<file path="config.mk">
export PLATFORM = asap7
export DESIGN_NAME = mult_share_arbiter_flat
export DESIGN_NICKNAME = d
export VERILOG_FILES = /design/src/rtl/mult_share_arbiter_if.sv /design/src/rtl/mult_share_arbiter.sv /design/src/flat_wrapper.sv
export SDC_FILE = /design/constraint.sdc
export NUM_CORES = 1
export LEC_CHECK = 0
export ABC_AREA = 0
export BUFFER_PORTS_ARGS = -buffer_cell BUFx2_ASAP7_75t_R
export CAP_MARGIN = 5
export CELL_PAD_IN_SITES_DETAIL_PLACEMENT = 1
export CELL_PAD_IN_SITES_GLOBAL_PLACEMENT = 2
export CORE_MARGIN = 1
export CORE_UTILIZATION = 29
export CORNER = WC
export CTS_CLUSTER_DIAMETER = 30
export DETAILED_ROUTE_END_ITERATION = 10
export HOLD_SLACK_MARGIN = 6.0
export PLACE_DENSITY_LB_ADDON = 0.25
export RECOVER_POWER = 25
export SYNTH_ARGS = -nofsm -noshare
export SYNTH_HDL_FRONTEND = slang
export SYNTH_SLANG_ARGS = --single-unit
</file>
<file path="constraint.sdc">
# times in ps, capacitances in fF
create_clock -name clk -period 453 [get_ports clk]
set_input_delay 90.6 -clock clk [delete_from_list [all_inputs] [get_ports clk]]
set_output_delay 90.6 -clock clk [all_outputs]
set_load 1 [all_outputs]
</file>
<file path="src/rtl/mult_share_arbiter_if.sv">
// Handshake bundle between two requesters, the shared 4x4 multiplier
// and the arbiter. Ports: req/a/b per requester, gnt/res_* back to the
// requesters, mul_start/mul_a/mul_b out to the multiplier and
// mul_done/mul_out back from it.
// Modports: slave = arbiter side, master = requesters plus multiplier.
interface mult_share_arbiter_if;
    logic       req0;
    logic       req1;
    logic [3:0] a0;
    logic [3:0] b0;
    logic [3:0] a1;
    logic [3:0] b1;
    logic       gnt0;
    logic       gnt1;
    logic       busy;
    logic       res_valid;
    logic       res_id;
    logic [7:0] res;
    logic       err;
    logic       mul_start;
    logic [3:0] mul_a;
    logic [3:0] mul_b;
    logic       mul_done;
    logic [7:0] mul_out;

    modport slave (
        input  req0, req1, a0, b0, a1, b1, mul_done, mul_out,
        output gnt0, gnt1, busy, res_valid, res_id, res, err,
        output mul_start, mul_a, mul_b
    );

    modport master (
        output req0, req1, a0, b0, a1, b1, mul_done, mul_out,
        input  gnt0, gnt1, busy, res_valid, res_id, res, err,
        input  mul_start, mul_a, mul_b
    );
endinterface

</file>
<file path="src/rtl/mult_share_arbiter.sv">
// Round-robin arbiter sharing one sequential 4x4 multiplier between two
// requesters, with a watchdog that aborts an operation never completed.
// Ports: clk, rst (sync, active-high), bus (slave modport: requests,
// operands, grants, tagged result, multiplier start/operands/done).
module mult_share_arbiter #(
    parameter int unsigned TIMEOUT = 15
) (
    input  logic                  clk,
    input  logic                  rst,
    mult_share_arbiter_if.slave   bus
);

    typedef enum logic [1:0] {
        S_IDLE  = 2'd0,
        S_START = 2'd1,
        S_WAIT  = 2'd2,
        S_RESP  = 2'd3
    } state_t;

    localparam logic [7:0] TO_W = 8'(TIMEOUT);

    state_t     state_q, state_d;
    logic       last_q, last_d;
    logic       cur_q, cur_d;
    logic       res_id_q, res_id_d;
    logic [7:0] wcnt_q, wcnt_d;
    logic [3:0] mul_a_q, mul_a_d;
    logic [3:0] mul_b_q, mul_b_d;
    logic [7:0] res_q, res_d;
    logic       err_q, err_d;
    logic       win;

    // On a tie the requester that was not served last wins.
    assign win = (bus.req0 && bus.req1) ? ~last_q : bus.req1;

    always_ff @(posedge clk) begin
        if (rst) begin
            state_q  <= S_IDLE;
            last_q   <= 1'b1;
            cur_q    <= 1'b0;
            res_id_q <= 1'b0;
            wcnt_q   <= 8'd0;
            mul_a_q  <= 4'd0;
            mul_b_q  <= 4'd0;
            res_q    <= 8'd0;
            err_q    <= 1'b0;
        end else begin
            state_q  <= state_d;
            last_q   <= last_d;
            cur_q    <= cur_d;
            res_id_q <= res_id_d;
            wcnt_q   <= wcnt_d;
            mul_a_q  <= mul_a_d;
            mul_b_q  <= mul_b_d;
            res_q    <= res_d;
            err_q    <= err_d;
        end
    end

    always_comb begin
        state_d  = state_q;
        last_d   = last_q;
        cur_d    = cur_q;
        res_id_d = res_id_q;
        wcnt_d   = wcnt_q;
        mul_a_d  = mul_a_q;
        mul_b_d  = mul_b_q;
        res_d    = res_q;
        err_d    = err_q;
        unique case (state_q)
            S_IDLE: begin
                if (bus.req0 || bus.req1) begin
                    cur_d   = win;
                    mul_a_d = win ? bus.a1 : bus.a0;
                    mul_b_d = win ? bus.b1 : bus.b0;
                    state_d = S_START;
                end
            end
            S_START: begin
                wcnt_d  = 8'd0;
                state_d = S_WAIT;
            end
            S_WAIT: begin
                if (wcnt_q != 8'hFF) begin
                    wcnt_d = wcnt_q + 8'd1;
                end
                // wcnt==0 masks a done left over from the previous op.
                if (wcnt_q != 8'd0 && bus.mul_done) begin
                    res_d    = bus.mul_out;
                    err_d    = 1'b0;
                    res_id_d = cur_q;
                    state_d  = S_RESP;
                end else if (wcnt_q == TO_W) begin
                    res_d    = 8'd0;
                    err_d    = 1'b1;
                    res_id_d = cur_q;
                    state_d  = S_RESP;
                end
            end
            S_RESP: begin
                last_d  = cur_q;
                state_d = S_IDLE;
            end
        endcase
    end

    assign bus.busy      = (state_q != S_IDLE);
    assign bus.gnt0      = bus.busy && !cur_q;
    assign bus.gnt1      = bus.busy && cur_q;
    assign bus.mul_start = (state_q == S_START);
    assign bus.res_valid = (state_q == S_RESP);
    assign bus.res_id    = res_id_q;
    assign bus.res       = res_q;
    assign bus.err       = err_q;
    assign bus.mul_a     = mul_a_q;
    assign bus.mul_b     = mul_b_q;

endmodule
</file>
<file path="src/flat_wrapper.sv">
// flat-port wrapper written by rule: the top's interface ports become plain ports
module mult_share_arbiter_flat 
#(
    parameter int unsigned TIMEOUT = 15
)
  (clk, rst, bus_req0, bus_req1, bus_a0, bus_b0, bus_a1, bus_b1, bus_mul_done, bus_mul_out, bus_gnt0, bus_gnt1, bus_busy, bus_res_valid, bus_res_id, bus_res, bus_err, bus_mul_start, bus_mul_a, bus_mul_b);
  mult_share_arbiter_if bus_i ();
  input  logic clk;
  input  logic rst;
  input wire logic [$bits(bus_i.req0)-1:0] bus_req0;
  input wire logic [$bits(bus_i.req1)-1:0] bus_req1;
  input wire logic [$bits(bus_i.a0)-1:0] bus_a0;
  input wire logic [$bits(bus_i.b0)-1:0] bus_b0;
  input wire logic [$bits(bus_i.a1)-1:0] bus_a1;
  input wire logic [$bits(bus_i.b1)-1:0] bus_b1;
  input wire logic [$bits(bus_i.mul_done)-1:0] bus_mul_done;
  input wire logic [$bits(bus_i.mul_out)-1:0] bus_mul_out;
  output wire logic [$bits(bus_i.gnt0)-1:0] bus_gnt0;
  output wire logic [$bits(bus_i.gnt1)-1:0] bus_gnt1;
  output wire logic [$bits(bus_i.busy)-1:0] bus_busy;
  output wire logic [$bits(bus_i.res_valid)-1:0] bus_res_valid;
  output wire logic [$bits(bus_i.res_id)-1:0] bus_res_id;
  output wire logic [$bits(bus_i.res)-1:0] bus_res;
  output wire logic [$bits(bus_i.err)-1:0] bus_err;
  output wire logic [$bits(bus_i.mul_start)-1:0] bus_mul_start;
  output wire logic [$bits(bus_i.mul_a)-1:0] bus_mul_a;
  output wire logic [$bits(bus_i.mul_b)-1:0] bus_mul_b;
  assign bus_i.req0 = bus_req0;
  assign bus_i.req1 = bus_req1;
  assign bus_i.a0 = bus_a0;
  assign bus_i.b0 = bus_b0;
  assign bus_i.a1 = bus_a1;
  assign bus_i.b1 = bus_b1;
  assign bus_i.mul_done = bus_mul_done;
  assign bus_i.mul_out = bus_mul_out;
  assign bus_gnt0 = bus_i.gnt0;
  assign bus_gnt1 = bus_i.gnt1;
  assign bus_busy = bus_i.busy;
  assign bus_res_valid = bus_i.res_valid;
  assign bus_res_id = bus_i.res_id;
  assign bus_res = bus_i.res;
  assign bus_err = bus_i.err;
  assign bus_mul_start = bus_i.mul_start;
  assign bus_mul_a = bus_i.mul_a;
  assign bus_mul_b = bus_i.mul_b;
  mult_share_arbiter #(.TIMEOUT(TIMEOUT)) u_core (.clk(clk), .rst(rst), .bus(bus_i));
endmodule
</file>
==> summary.txt, run 1 <==
Power and ir drop
  • Sw frac: 28.8%
  • Power per cell area: 5330 mW/mm^2
  • Clock network fraction of total power: 26.3%
  • Net Switching: 0.0437 mW
  • Comb power frac: 27.5%
  • Register share of total power: 46.2%
  • Static Leak: 352 nW
  • Peak VDD IR: 982 uV
  • Internal: 0.108 mW

Route
  • Routed wl M3: 229 microns
  • DRT Pass-1 Iters: 3
  • Via count: 1,840
  • Vias per inst: 6.13
  • Starting DRC count in detailed routing: 33
  • Antenna viol nets, final: 0
  • Routed WL: 528 microns
  • M4 routed WL: 36 microns
  • M2 wire length: 223 microns
  • DRC viols: 0
  • Drt wl/cell: 1.76 microns

Critical path
  • Critical Path AT: 341 ps
  • CP dominant cell by count: BUFx2
  • CP top delay family: flip-flops
  • CP required: 362 ps
  • CP peak stage delay: 95 ps
  • Max FO, Critical Path: 10
  • Crit end category: output pin
  • WP buf/inv: 2
  • Cells along the critical path: BUFx2 > NAND2x1 > AND2x2 > BUFx2
  • CP max-delay cell: DFFHQNx1
  • Crit path launch type: register
  • Critical path type: reg -> out

Clock network
  • Inserted Clock Buffers: 5
  • Clock Root Buffer: BUFx2
  • Clk buf depth: 2
  • H-tree levels: 2
  • Clock transition at path regs: 51 ps
  • Hold Buf Count CTS: 0
  • # clock sinks: 30
  • Clock latency on the worst-skew pair: 76 ps
  • TritonCTS clock tree: built

STA
  • Final period demand of the worst path: 432 ps
  • Setup violators final: 0
  • RSZ-0062 raised after global routing: no
  • Fin. max-slew vios: 0
  • Setup Skew: 9.12 ps
  • Fmax: 2.32 GHz
  • Final Hold Fails: 0
  • Slew HR: 58.5%
  • Fin crit share: 95.3%
  • Setup TNS: 0 ps
  • Slew @ Worst Pin: 133 ps

Yosys
  • Most common cell in the netlist: DFFHQNx1
  • Post-synth top area cell: DFFHQNx1
  • Most frequent cells after synthesis: DFFHQNx1, INVx1, OA211x2
  • Synth Area per Inst: 0.123 sq um
  • Post-synth ARST share: 0%
  • Syn_nets: 221
  • Sequential share of the synthesized area: 37.1%
  • YS warnings: 1
  • Top-area cell type share of the netlist area: 37.1%
  • Cells after synthesis: 192
  • Synth top area cells: DFFHQNx1, OA211x2, BUFx2
  • Synth Cell Area: 23.6 sq um
  • Main synth FF type: DFFHQNx1
  • Seq cells post-synth: 30
  • Yosys cell types: 28

Floorplanning
  • Core Box Area: 79.9 sq um
  • Die area: 121 sq um
  • Starting Density: 29.6%
  • Total I/O pin count: 52
  • Die X: 11.0 microns
  • Die height: 11.0 microns
  • FP Rows: 33

Placed design
  • Inst Count DP: 291
  • Post-DP HPWL: 401 microns
  • Final Wtd Congestion: 0.505
  • Placed Area: 27.7 sq um
  • I/O Buffers: 51

Outcome
  • Status: finished clean

Global routing
  • First-pass GRT wire length: 852 microns
  • Vias in the first global route: 1,821
  • Pin count of the biggest net entering global routing: 27
  • GR Overflow Total: 0
  • GRT Total Usage: 5.46%

Layout
  • Final nets: 262
  • N_diodes: 0
  • Finished Layout Cells: 300
  • Share of cells above drive strength 1: 50.4%
  • Syn-to-layout area delta: 20.6%
  • Post-route cell area: 28.5 sq um

Hold path
  • Worst Hold Class: in -> reg

Flow run
  • Maxcap violations: 0
==> registers in the layout (all words and copies together), names as in the netlist <==
signal	flops
u_core.cur_q	1
u_core.last_q	1
u_core.bus.err	1
u_core.wcnt_q	8
u_core.state_q	2
u_core.bus.mul_b	4
u_core.bus.res_id	1
u_core.bus.res	8
u_core.bus.mul_a	4
==> path summary, 6_finish.rpt <==
kind,cells after the start,slack [ps],start,to
setup / recovery,4,21,u_core.state_q[1],bus_gnt0
hold / removal,2,35,rst,u_core.wcnt_q[0]
setup reg to reg,4,40,u_core.wcnt_q[3],u_core.bus.res[7]
hold reg to reg,1,89,u_core.bus.err,u_core.bus.err
==> cell usage in the layout (no fill, tap or decap) <==
| cell | synthesis | layout |
|---|---|---|
| AND3x1 | 2 | 2 |
| OR5x2 | 2 | 2 |
| AND4x1 | 4 | 4 |
| DFFHQNx1 | 30 | 30 |
| OR2x2 | 8 | 8 |
| BUFx2 | 17 | 65 |
| AOI211x1 | 4 | 4 |
| INVx2 | 1 | 1 |
| BUFx4f | 0 | 3 |
| BUFx3 | 8 | 1 |
| OR4x2 | 2 | 2 |
| AND4x2 | 1 | 1 |
| OA211x2 | 20 | 20 |
| MAJx2 | 1 | 1 |
| OAI21x1 | 5 | 5 |
| NAND2x1 | 7 | 7 |
| OR4x1 | 2 | 2 |
| OR5x1 | 1 | 1 |
| AND2x2 | 6 | 6 |
| OAI22x1 | 1 | 1 |
| XOR2x2 | 1 | 1 |
| AOI21x1 | 4 | 4 |
| AO21x1 | 12 | 12 |
| OR3x1 | 3 | 3 |
| OA21x2 | 7 | 7 |
| INVx1 | 27 | 27 |
| AO32x1 | 9 | 9 |
| NOR2x1 | 5 | 5 |
==> layout make-up <==
type	count	area, sq um
sequential	30	8.75
timing repair buffer	61	4.46
tap	66	1.92
multi-input combinational	107	11.4
inverter	28	1.24
fill	491	51.4
clock buffer	8	0.714
==> timing repair <==
item / in CTS / in global routing
gates resized for setup: 0 / 1
setup endpoints to repair: 1 / 1
setup buffers: 1 / 0
gates cloned: 0 / 0
==> metal layers <==
layer  vias to the layer above  part of all wire (%)  global-route usage, %
M3                          83                    43                   10.1
M2                         974                    42                   11.9
M6                           0                     0                      0
M1                         740                     -                      -
M5                           0                   7.2                   2.73
M7                           -                     0                      0
M4                          43                   6.8                   2.14
==> stage by stage <==
stage	util [%]	total power [mW]	hold WS [ps]	setup WS, ps
final	35.7	0.152	35.1	21.2
after global routing	35.7	0.157	31.4	2.48
after CTS	35.6	0.153	34.7	13.0
after detailed placement	34.6	0.115	89.6	56.7
after global placement	34.6	0.115	89.0	61.3
after floorplan	-	0.106	81.8	0.0472
==> power by group through the flow <==
stage	Sequential (mW)	Combinational [mW]	Clock, mW
2_1_floorplan	0.0725	0.0331	0
3_3_place_gp	0.0730	0.0415	0
3_5_place_dp	0.0731	0.0415	0
4_1_cts	0.0702	0.0422	0.0407
5_1_grt	0.0704	0.0444	0.0427
6_report	0.0701	0.0417	0.0400
==> cell families after synthesis <==
logic type	Yosys count	synth area share (%)
compound gates	62	29.8
xor+xnor	1	0.679
fa+ha+maj	1	0.556
buf+inv	55	14.7
flops	30	37.1
simple gates	43	17.2
(Power assumes the default switching activity.)
==> run 2: changes to the inputs <==
--- a/config.mk
+++ b/config.mk
@@ -10,6 +10,7 @@
 export CAP_MARGIN = 5
 export CELL_PAD_IN_SITES_DETAIL_PLACEMENT = 1
 export CELL_PAD_IN_SITES_GLOBAL_PLACEMENT = 2
+export CORE_ASPECT_RATIO = 0.7
 export CORE_MARGIN = 1
 export CORE_UTILIZATION = 29
 export CORNER = WC
==> summary.txt, run 2 (synthesized netlist as in run 1, its figures left out) <==
Placed design
  • Post-DP HPWL: 410 microns (+2.2%)
  • Dpl ws: 58.0 ps (+1.35 ps)
  • Final Wtd Congestion: 0.537 (+6.4%)
  • I/O Buffers: 51 (unchanged)

Clock network
  • Clk buf depth: 2 (unchanged)
  • Clock transition at path regs: 30 ps (-21 ps)
  • H-tree levels: 2 (unchanged)
  • Inserted Clock Buffers: 5 (unchanged)
  • # clock sinks: 30 (unchanged)
  • Clock latency on the worst-skew pair: 78 ps (about the same)
  • Post-CTS Resized: 0 (unchanged)
  • TritonCTS clock tree: built
  • Post-CTS Setup Repair Bufs: 0 (-1)
  • Hold Buf Count CTS: 0 (unchanged)
  • Clock Root Buffer: BUFx4

Critical path
  • Worst R2R Path Depth: 4 (unchanged)
  • CP max-delay cell: DFFHQNx1
  • Crit path launch type: register
  • Crit end category: output pin
  • Cells along the critical path: BUFx2 > NAND2x1 > AND2x2 > BUFx2
  • Critical Path AT: 336 ps (-5 ps)
  • Critical path type: reg -> out
  • RR Startpoint: u_core.wcnt_q[3]
  • Max FO, Critical Path: 6 (-4)
  • CP required: 362 ps (about the same)
  • R2r endpoint: u_core.bus.res[2]
  • Worst Setup SP: u_core.state_q[1]
  • CP peak stage delay: 99 ps (+4 ps)
  • CP dominant cell by count: BUFx2
  • R2R setup slack: 54 ps (+14 ps)

Hold path
  • Hold path start: rst
  • Min-Delay Endpoint: u_core.wcnt_q[0]
  • Worst Hold Class: in -> reg
  • Worst hold stages: 2 (unchanged)

Layout
  • Syn-to-layout area delta: 20.6% (about the same)
  • Commonest non-fill, non-tap cells in the layout: BUFx2, DFFHQNx1, INVx1, OA211x2, AO21x1
  • Leading cell type in the layout, fill and taps excluded: BUFx2
  • Utilization after layout: 36.3% (+0.68 points)
  • Filler cells: 480 (-2.2%)
  • Share of cells above drive strength 1: 50.4% (unchanged)
  • N_diodes: 0 (unchanged)
  • Final nets: 262 (unchanged)

STA
  • Setup Skew: 5.20 ps (-3.92 ps)
  • Setup TNS: 0 ps (unchanged)
  • Setup violators final: 0 (unchanged)
  • Final worst slack: 26.3 ps (+5.08 ps)
  • Fin. max-slew vios: 0 (unchanged)
  • Final Hold Fails: 0 (unchanged)
  • RSZ-0062 raised after global routing: no
  • Final hold slack: 40.9 ps (+5.87 ps)
  • Slew HR: 60.4% (+1.9 points)
  • Final period demand of the worst path: 427 ps (-5.08 ps)
  • Fmax: 2.34 GHz (+1.2%)
  • Fin crit share: 94.2% (-1.1 points)
  • Slew @ Worst Pin: 127 ps (-6.06 ps)

Global routing
  • GRT Total Usage: 5.23% (-0.23 points)
  • Vias in the first global route: 1,759 (-3.4%)
  • Pin count of the biggest net entering global routing: 27 (unchanged)
  • GR Overflow Total: 0 (unchanged)
  • First-pass GRT wire length: 807 microns (-5.3%)

Power and ir drop
  • Clock network fraction of total power: 31.7% (+5.4 points)
  • Sw frac: 26.4% (-2.4 points)
  • Internal: 0.121 mW (+12%)
  • Power per cell area: 5770 mW/mm^2 (+8.3%)
  • Net Switching: 0.0434 mW (-0.82%)
  • Comb power frac: 25.3% (-2.2 points)
  • Register share of total power: 42.9% (-3.3 points)
  • Static Leak: 362 nW (+2.7%)
  • Peak VDD IR: 1950 uV (+99%)

Floorplanning
  • Starting Density: 30.1% (+0.58 points)
  • Die area: 122 sq um (+0.47%)
  • Die X: 12.8 microns (+16%)
  • FP Rows: 27 (-18%)
  • Total I/O pin count: 52 (unchanged)
  • Core Box Area: 78.3 sq um (-1.9%)
  • Die height: 9.55 microns (-13%)

Route
  • Drt wl/cell: 1.79 microns (+1.8%)
  • Vias per inst: 6.23 (+1.6%)
  • Via count: 1,794 (-2.5%)
  • Antenna viol nets, final: 0 (unchanged)
  • Routed WL: 516 microns (-2.3%)
  • DRT Pass-1 Iters: 3 (unchanged)
  • Starting DRC count in detailed routing: 52 (+58%)
  • DRC viols: 0 (unchanged)

Outcome
  • Status: finished clean

Flow run
  • Maxcap violations: 0 (unchanged)
## run 2: layout make-up
type | count | area, sq um | share of cell area (%)
multi-input combinational | 107 | 11.4 | 40.0
sequential | 30 | 8.75 | 30.7
timing repair buffer | 61 | 4.52 | 15.9
tap | 54 | 1.57 | 5.53
inverter | 28 | 1.24 | 4.35
clock buffer | 7 | 0.919 | 3.23
clock inverter | 1 | 0.0729 | 0.256
## run 2: routing by layer
| metal | share of wire, % | GRT usage, % | routed length [microns] | up-vias |
|---|---|---|---|---|
| M5 | 5.8 | 1.93 | 30 | 0 |
| M6 | 0 | 0 | 0 | 0 |
| M2 | 47 | 12.5 | 240 | 936 |
| M1 | - | - | - | 740 |
| M4 | 8.3 | 2.41 | 43 | 37 |
| M7 | 0 | 0 | 0 | - |
| M3 | 39 | 8.86 | 200 | 81 |
## run 2: how the worst max path moves through the flow
| stage | end | cells past startpoint | slack (ps) |
|---|---|---|---|
| 2_1_floorplan | u_core.bus.res[0] | 6 | 0.05 |
| 3_3_place_gp | u_core.bus.res[7] | 4 | 62 |
| 3_5_place_dp | u_core.bus.res[0] | 4 | 58 |
| 4_1_cts | bus_gnt0 | 4 | 23 |
| 5_1_grt | bus_gnt0 | 4 | 10 |
| 6_report | bus_gnt0 | 4 | 26 |
## run 2: critical path: cells and delay by family (launching register included)
family / cells / cell delay (ps)
buffers and inverters: 2 / 82
flip-flops: 1 / 99
AND/OR/NAND/NOR: 2 / 78
## run 2: stage by stage
stage | instance area (sq um) | cells | power [mW]
after floorplan | 23.6 | 192 | 0.106
after global placement | 27.5 | 280 | 0.115
after detailed placement | 27.5 | 280 | 0.115
after CTS | 28.5 | 288 | 0.166
after global routing | 28.5 | 288 | 0.170
final | 28.5 | 288 | 0.164
## run 2: power by group through the flow
stage	clock network (mW)	registers, mW	logic (mW)
2_1_floorplan	0	0.0725	0.0331
5_1_grt	0.0548	0.0708	0.0441
6_report	0.0522	0.0706	0.0416
3_5_place_dp	0	0.0729	0.0420
4_1_cts	0.0531	0.0706	0.0422
3_3_place_gp	0	0.0729	0.0422
==> run 3: changes to the inputs <==
--- a/config.mk
+++ b/config.mk
@@ -8,11 +8,9 @@
 export ABC_AREA = 0
 export BUFFER_PORTS_ARGS = -buffer_cell BUFx2_ASAP7_75t_R
 export CAP_MARGIN = 5
-export CELL_PAD_IN_SITES_DETAIL_PLACEMENT = 1
-export CELL_PAD_IN_SITES_GLOBAL_PLACEMENT = 2
 export CORE_ASPECT_RATIO = 0.7
 export CORE_MARGIN = 1
-export CORE_UTILIZATION = 29
+export CORE_UTILIZATION = 35
 export CORNER = WC
 export CTS_CLUSTER_DIAMETER = 30
 export DETAILED_ROUTE_END_ITERATION = 10
==> summary.txt, run 3 (synthesized netlist as in run 1, its figures left out) <==
Outcome
  • Status: finished clean

Route
  • Routed wl M3: 189 microns (-5.5%)
  • DRC viols: 0 (unchanged)
  • Vias per inst: 6.47 (+3.9%)
  • M4 routed WL: 36 microns (-16%)
  • Starting DRC count in detailed routing: 57 (+9.6%)
  • Via count: 1,818 (+1.3%)
  • Drt wl/cell: 1.72 microns (-4.1%)
  • Antenna viol nets, final: 0 (unchanged)
  • DRT Pass-1 Iters: 2 (-1)
  • Routed WL: 483 microns (-6.4%)
  • M2 wire length: 223 microns (-7.1%)

Floorplanning
  • Die height: 8.87 microns (-7.1%)
  • Die area: 105 sq um (-14%)
  • Total I/O pin count: 52 (unchanged)
  • Starting Density: 35.8% (+5.6 points)
  • Die X: 11.8 microns (-7.6%)
  • Core Box Area: 66.0 sq um (-16%)
  • FP Rows: 25 (-7.4%)

Clock network
  • Post-CTS Setup Repair Bufs: 0 (unchanged)
  • # clock sinks: 30 (unchanged)
  • TritonCTS clock tree: built
  • Clock transition at path regs: 47 ps (+17 ps)
  • Post-CTS Resized: 0 (unchanged)
  • Clock latency on the worst-skew pair: 76 ps (-2 ps)
  • Clock Root Buffer: BUFx2
  • Clk buf depth: 2 (unchanged)
  • Inserted Clock Buffers: 5 (unchanged)
  • H-tree levels: 2 (unchanged)

Power and ir drop
  • Peak VDD IR: 1850 uV (-5.5%)
  • Power per cell area: 6010 mW/mm^2 (+4.0%)
  • Static Leak: 358 nW (-0.98%)

STA
  • Fin. max-slew vios: 0 (unchanged)
  • Slew HR: 61.8% (+1.4 points)
  • Final period demand of the worst path: 444 ps (+17.4 ps)
  • Slew @ Worst Pin: 122 ps (-4.52 ps)
  • Setup Skew: 7.56 ps (+2.36 ps)
  • Final worst slack: 8.87 ps (-17.4 ps)
  • Setup violators final: 0 (unchanged)
  • Final hold slack: 39.2 ps (-1.74 ps)
  • Final Hold Fails: 0 (unchanged)
  • RSZ-0062 raised after global routing: yes
  • Fmax: 2.25 GHz (-3.9%)
  • Fin crit share: 98.0% (+3.8 points)

Flow run
  • Maxcap violations: 0 (unchanged)

Critical path
  • Crit end category: output pin
  • Crit path launch type: register
  • Critical Path AT: 354 ps (+17 ps)
  • CP required: 362 ps (about the same)
  • Critical path type: reg -> out
  • Max FO, Critical Path: 11 (+5)

Layout
  • Post-route cell area: 28.2 sq um (-0.97%)
  • Syn-to-layout area delta: 19.4%
  • N_diodes: 0 (unchanged)
  • Commonest non-fill, non-tap cells in the layout: BUFx2, DFFHQNx1, INVx1, OA211x2, AO21x1
  • Filler cells: 368 (-23%)
  • Final nets: 259 (-1.1%)
  • Finished Layout Cells: 281 (-2.4%)
  • Multi-input logic area: 11.4 sq um (unchanged)
  • Leading cell type in the layout, fill and taps excluded: BUFx2
  • Share of cells above drive strength 1: 49.8% (-0.64 points)
  • Register area: 8.75 sq um (unchanged)

Placed design
  • Placed Area: 27.1 sq um (-1.5%)
  • Post-DP HPWL: 371 microns (-9.4%)
  • Dpl ws: 51.6 ps (-6.45 ps)
  • Final Wtd Congestion: 0.521 (-3.0%)
  • Inst Count DP: 273 (-2.5%)
  • I/O Buffers: 51 (unchanged)

Hold path
  • Worst Hold Class: in -> reg

Global routing
  • GR Overflow Total: 0 (unchanged)
  • GRT Total Usage: 5.73% (+0.50 points)
  • First-pass GRT wire length: 769 microns (-4.7%)
  • Vias in the first global route: 1,720 (-2.2%)
  • Pin count of the biggest net entering global routing: 24 (-11%)
-- run 3: changes by cell type in the layout (fill, tap and decap cells not counted) --
cell    before  now
BUFx4        5    0
BUFx2       60   63
BUFx10       2    1
BUFx24       0    1
BUFx4f       0    1
BUFx6f       1    0
INVx3        1    0
-- run 3: critical path, cell delays in order (launching register included) --
cell and delay [ps]:
DFFHQNx1 96, BUFx2 61, NAND2x1 49, AND2x2 43, BUFx2 27
-- run 3: metal layers --
| metal | GRT usage [%] | vias up | share of wire (%) |
|---|---|---|---|
| M4 | 2.36 | 32 | 7.5 |
| M3 | 9.05 | 96 | 39 |
| M5 | 2.57 | 0 | 7.0 |
| M7 | 0 | - | 0 |
| M2 | 14.3 | 956 | 46 |
| M1 | - | 734 | - |
| M6 | 0 | 0 | 0 |
-- run 3: what timing repair did --
item,4_1_cts,5_1_grt
hold buffers,0,0
hold endpoints to repair,0,0
setup endpoints to repair,0,1
-- run 3: where the power goes --
group	total, mW	internal, mW	leakage [nW]	switching [mW]
clock network	0.0583	0.0364	20.7	0.0219
logic	0.0402	0.0211	258	0.0189
registers	0.0707	0.0679	79.5	0.00276
-- run 3: final cells by class --
cell class,count,share of cell area (%)
well taps,50,5.17
multi-input cells,107,40.4
clock buffers,8,3.98
flip-flops and latches,30,31.0
inverters,28,4.40
repair buffers,58,15.0
-- run 3: stage by stage --
stage          total power, mW  util [%]  TNS [ps]
2_1_floorplan            0.106         -         0
5_1_grt                  0.174      42.7     -7.75
6_report                 0.169      42.7         0
4_1_cts                  0.171      42.7         0
3_3_place_gp             0.114      41.0         0
3_5_place_dp             0.114      41.0         0
-- run 3: path summary, 6_finish.rpt --
| check | slack, ps | start | cells after the start | endpoint |
|---|---|---|---|---|
| worst max-delay path | 9 | u_core.state_q[0] | 4 | bus_gnt0 |
| worst min-delay path | 39 | rst | 2 | u_core.wcnt_q[0] |
| worst max register to register | 48 | u_core.wcnt_q[2] | 4 | u_core.bus.res[0] |
| worst min register to register | 89 | u_core.bus.err | 1 | u_core.bus.err |
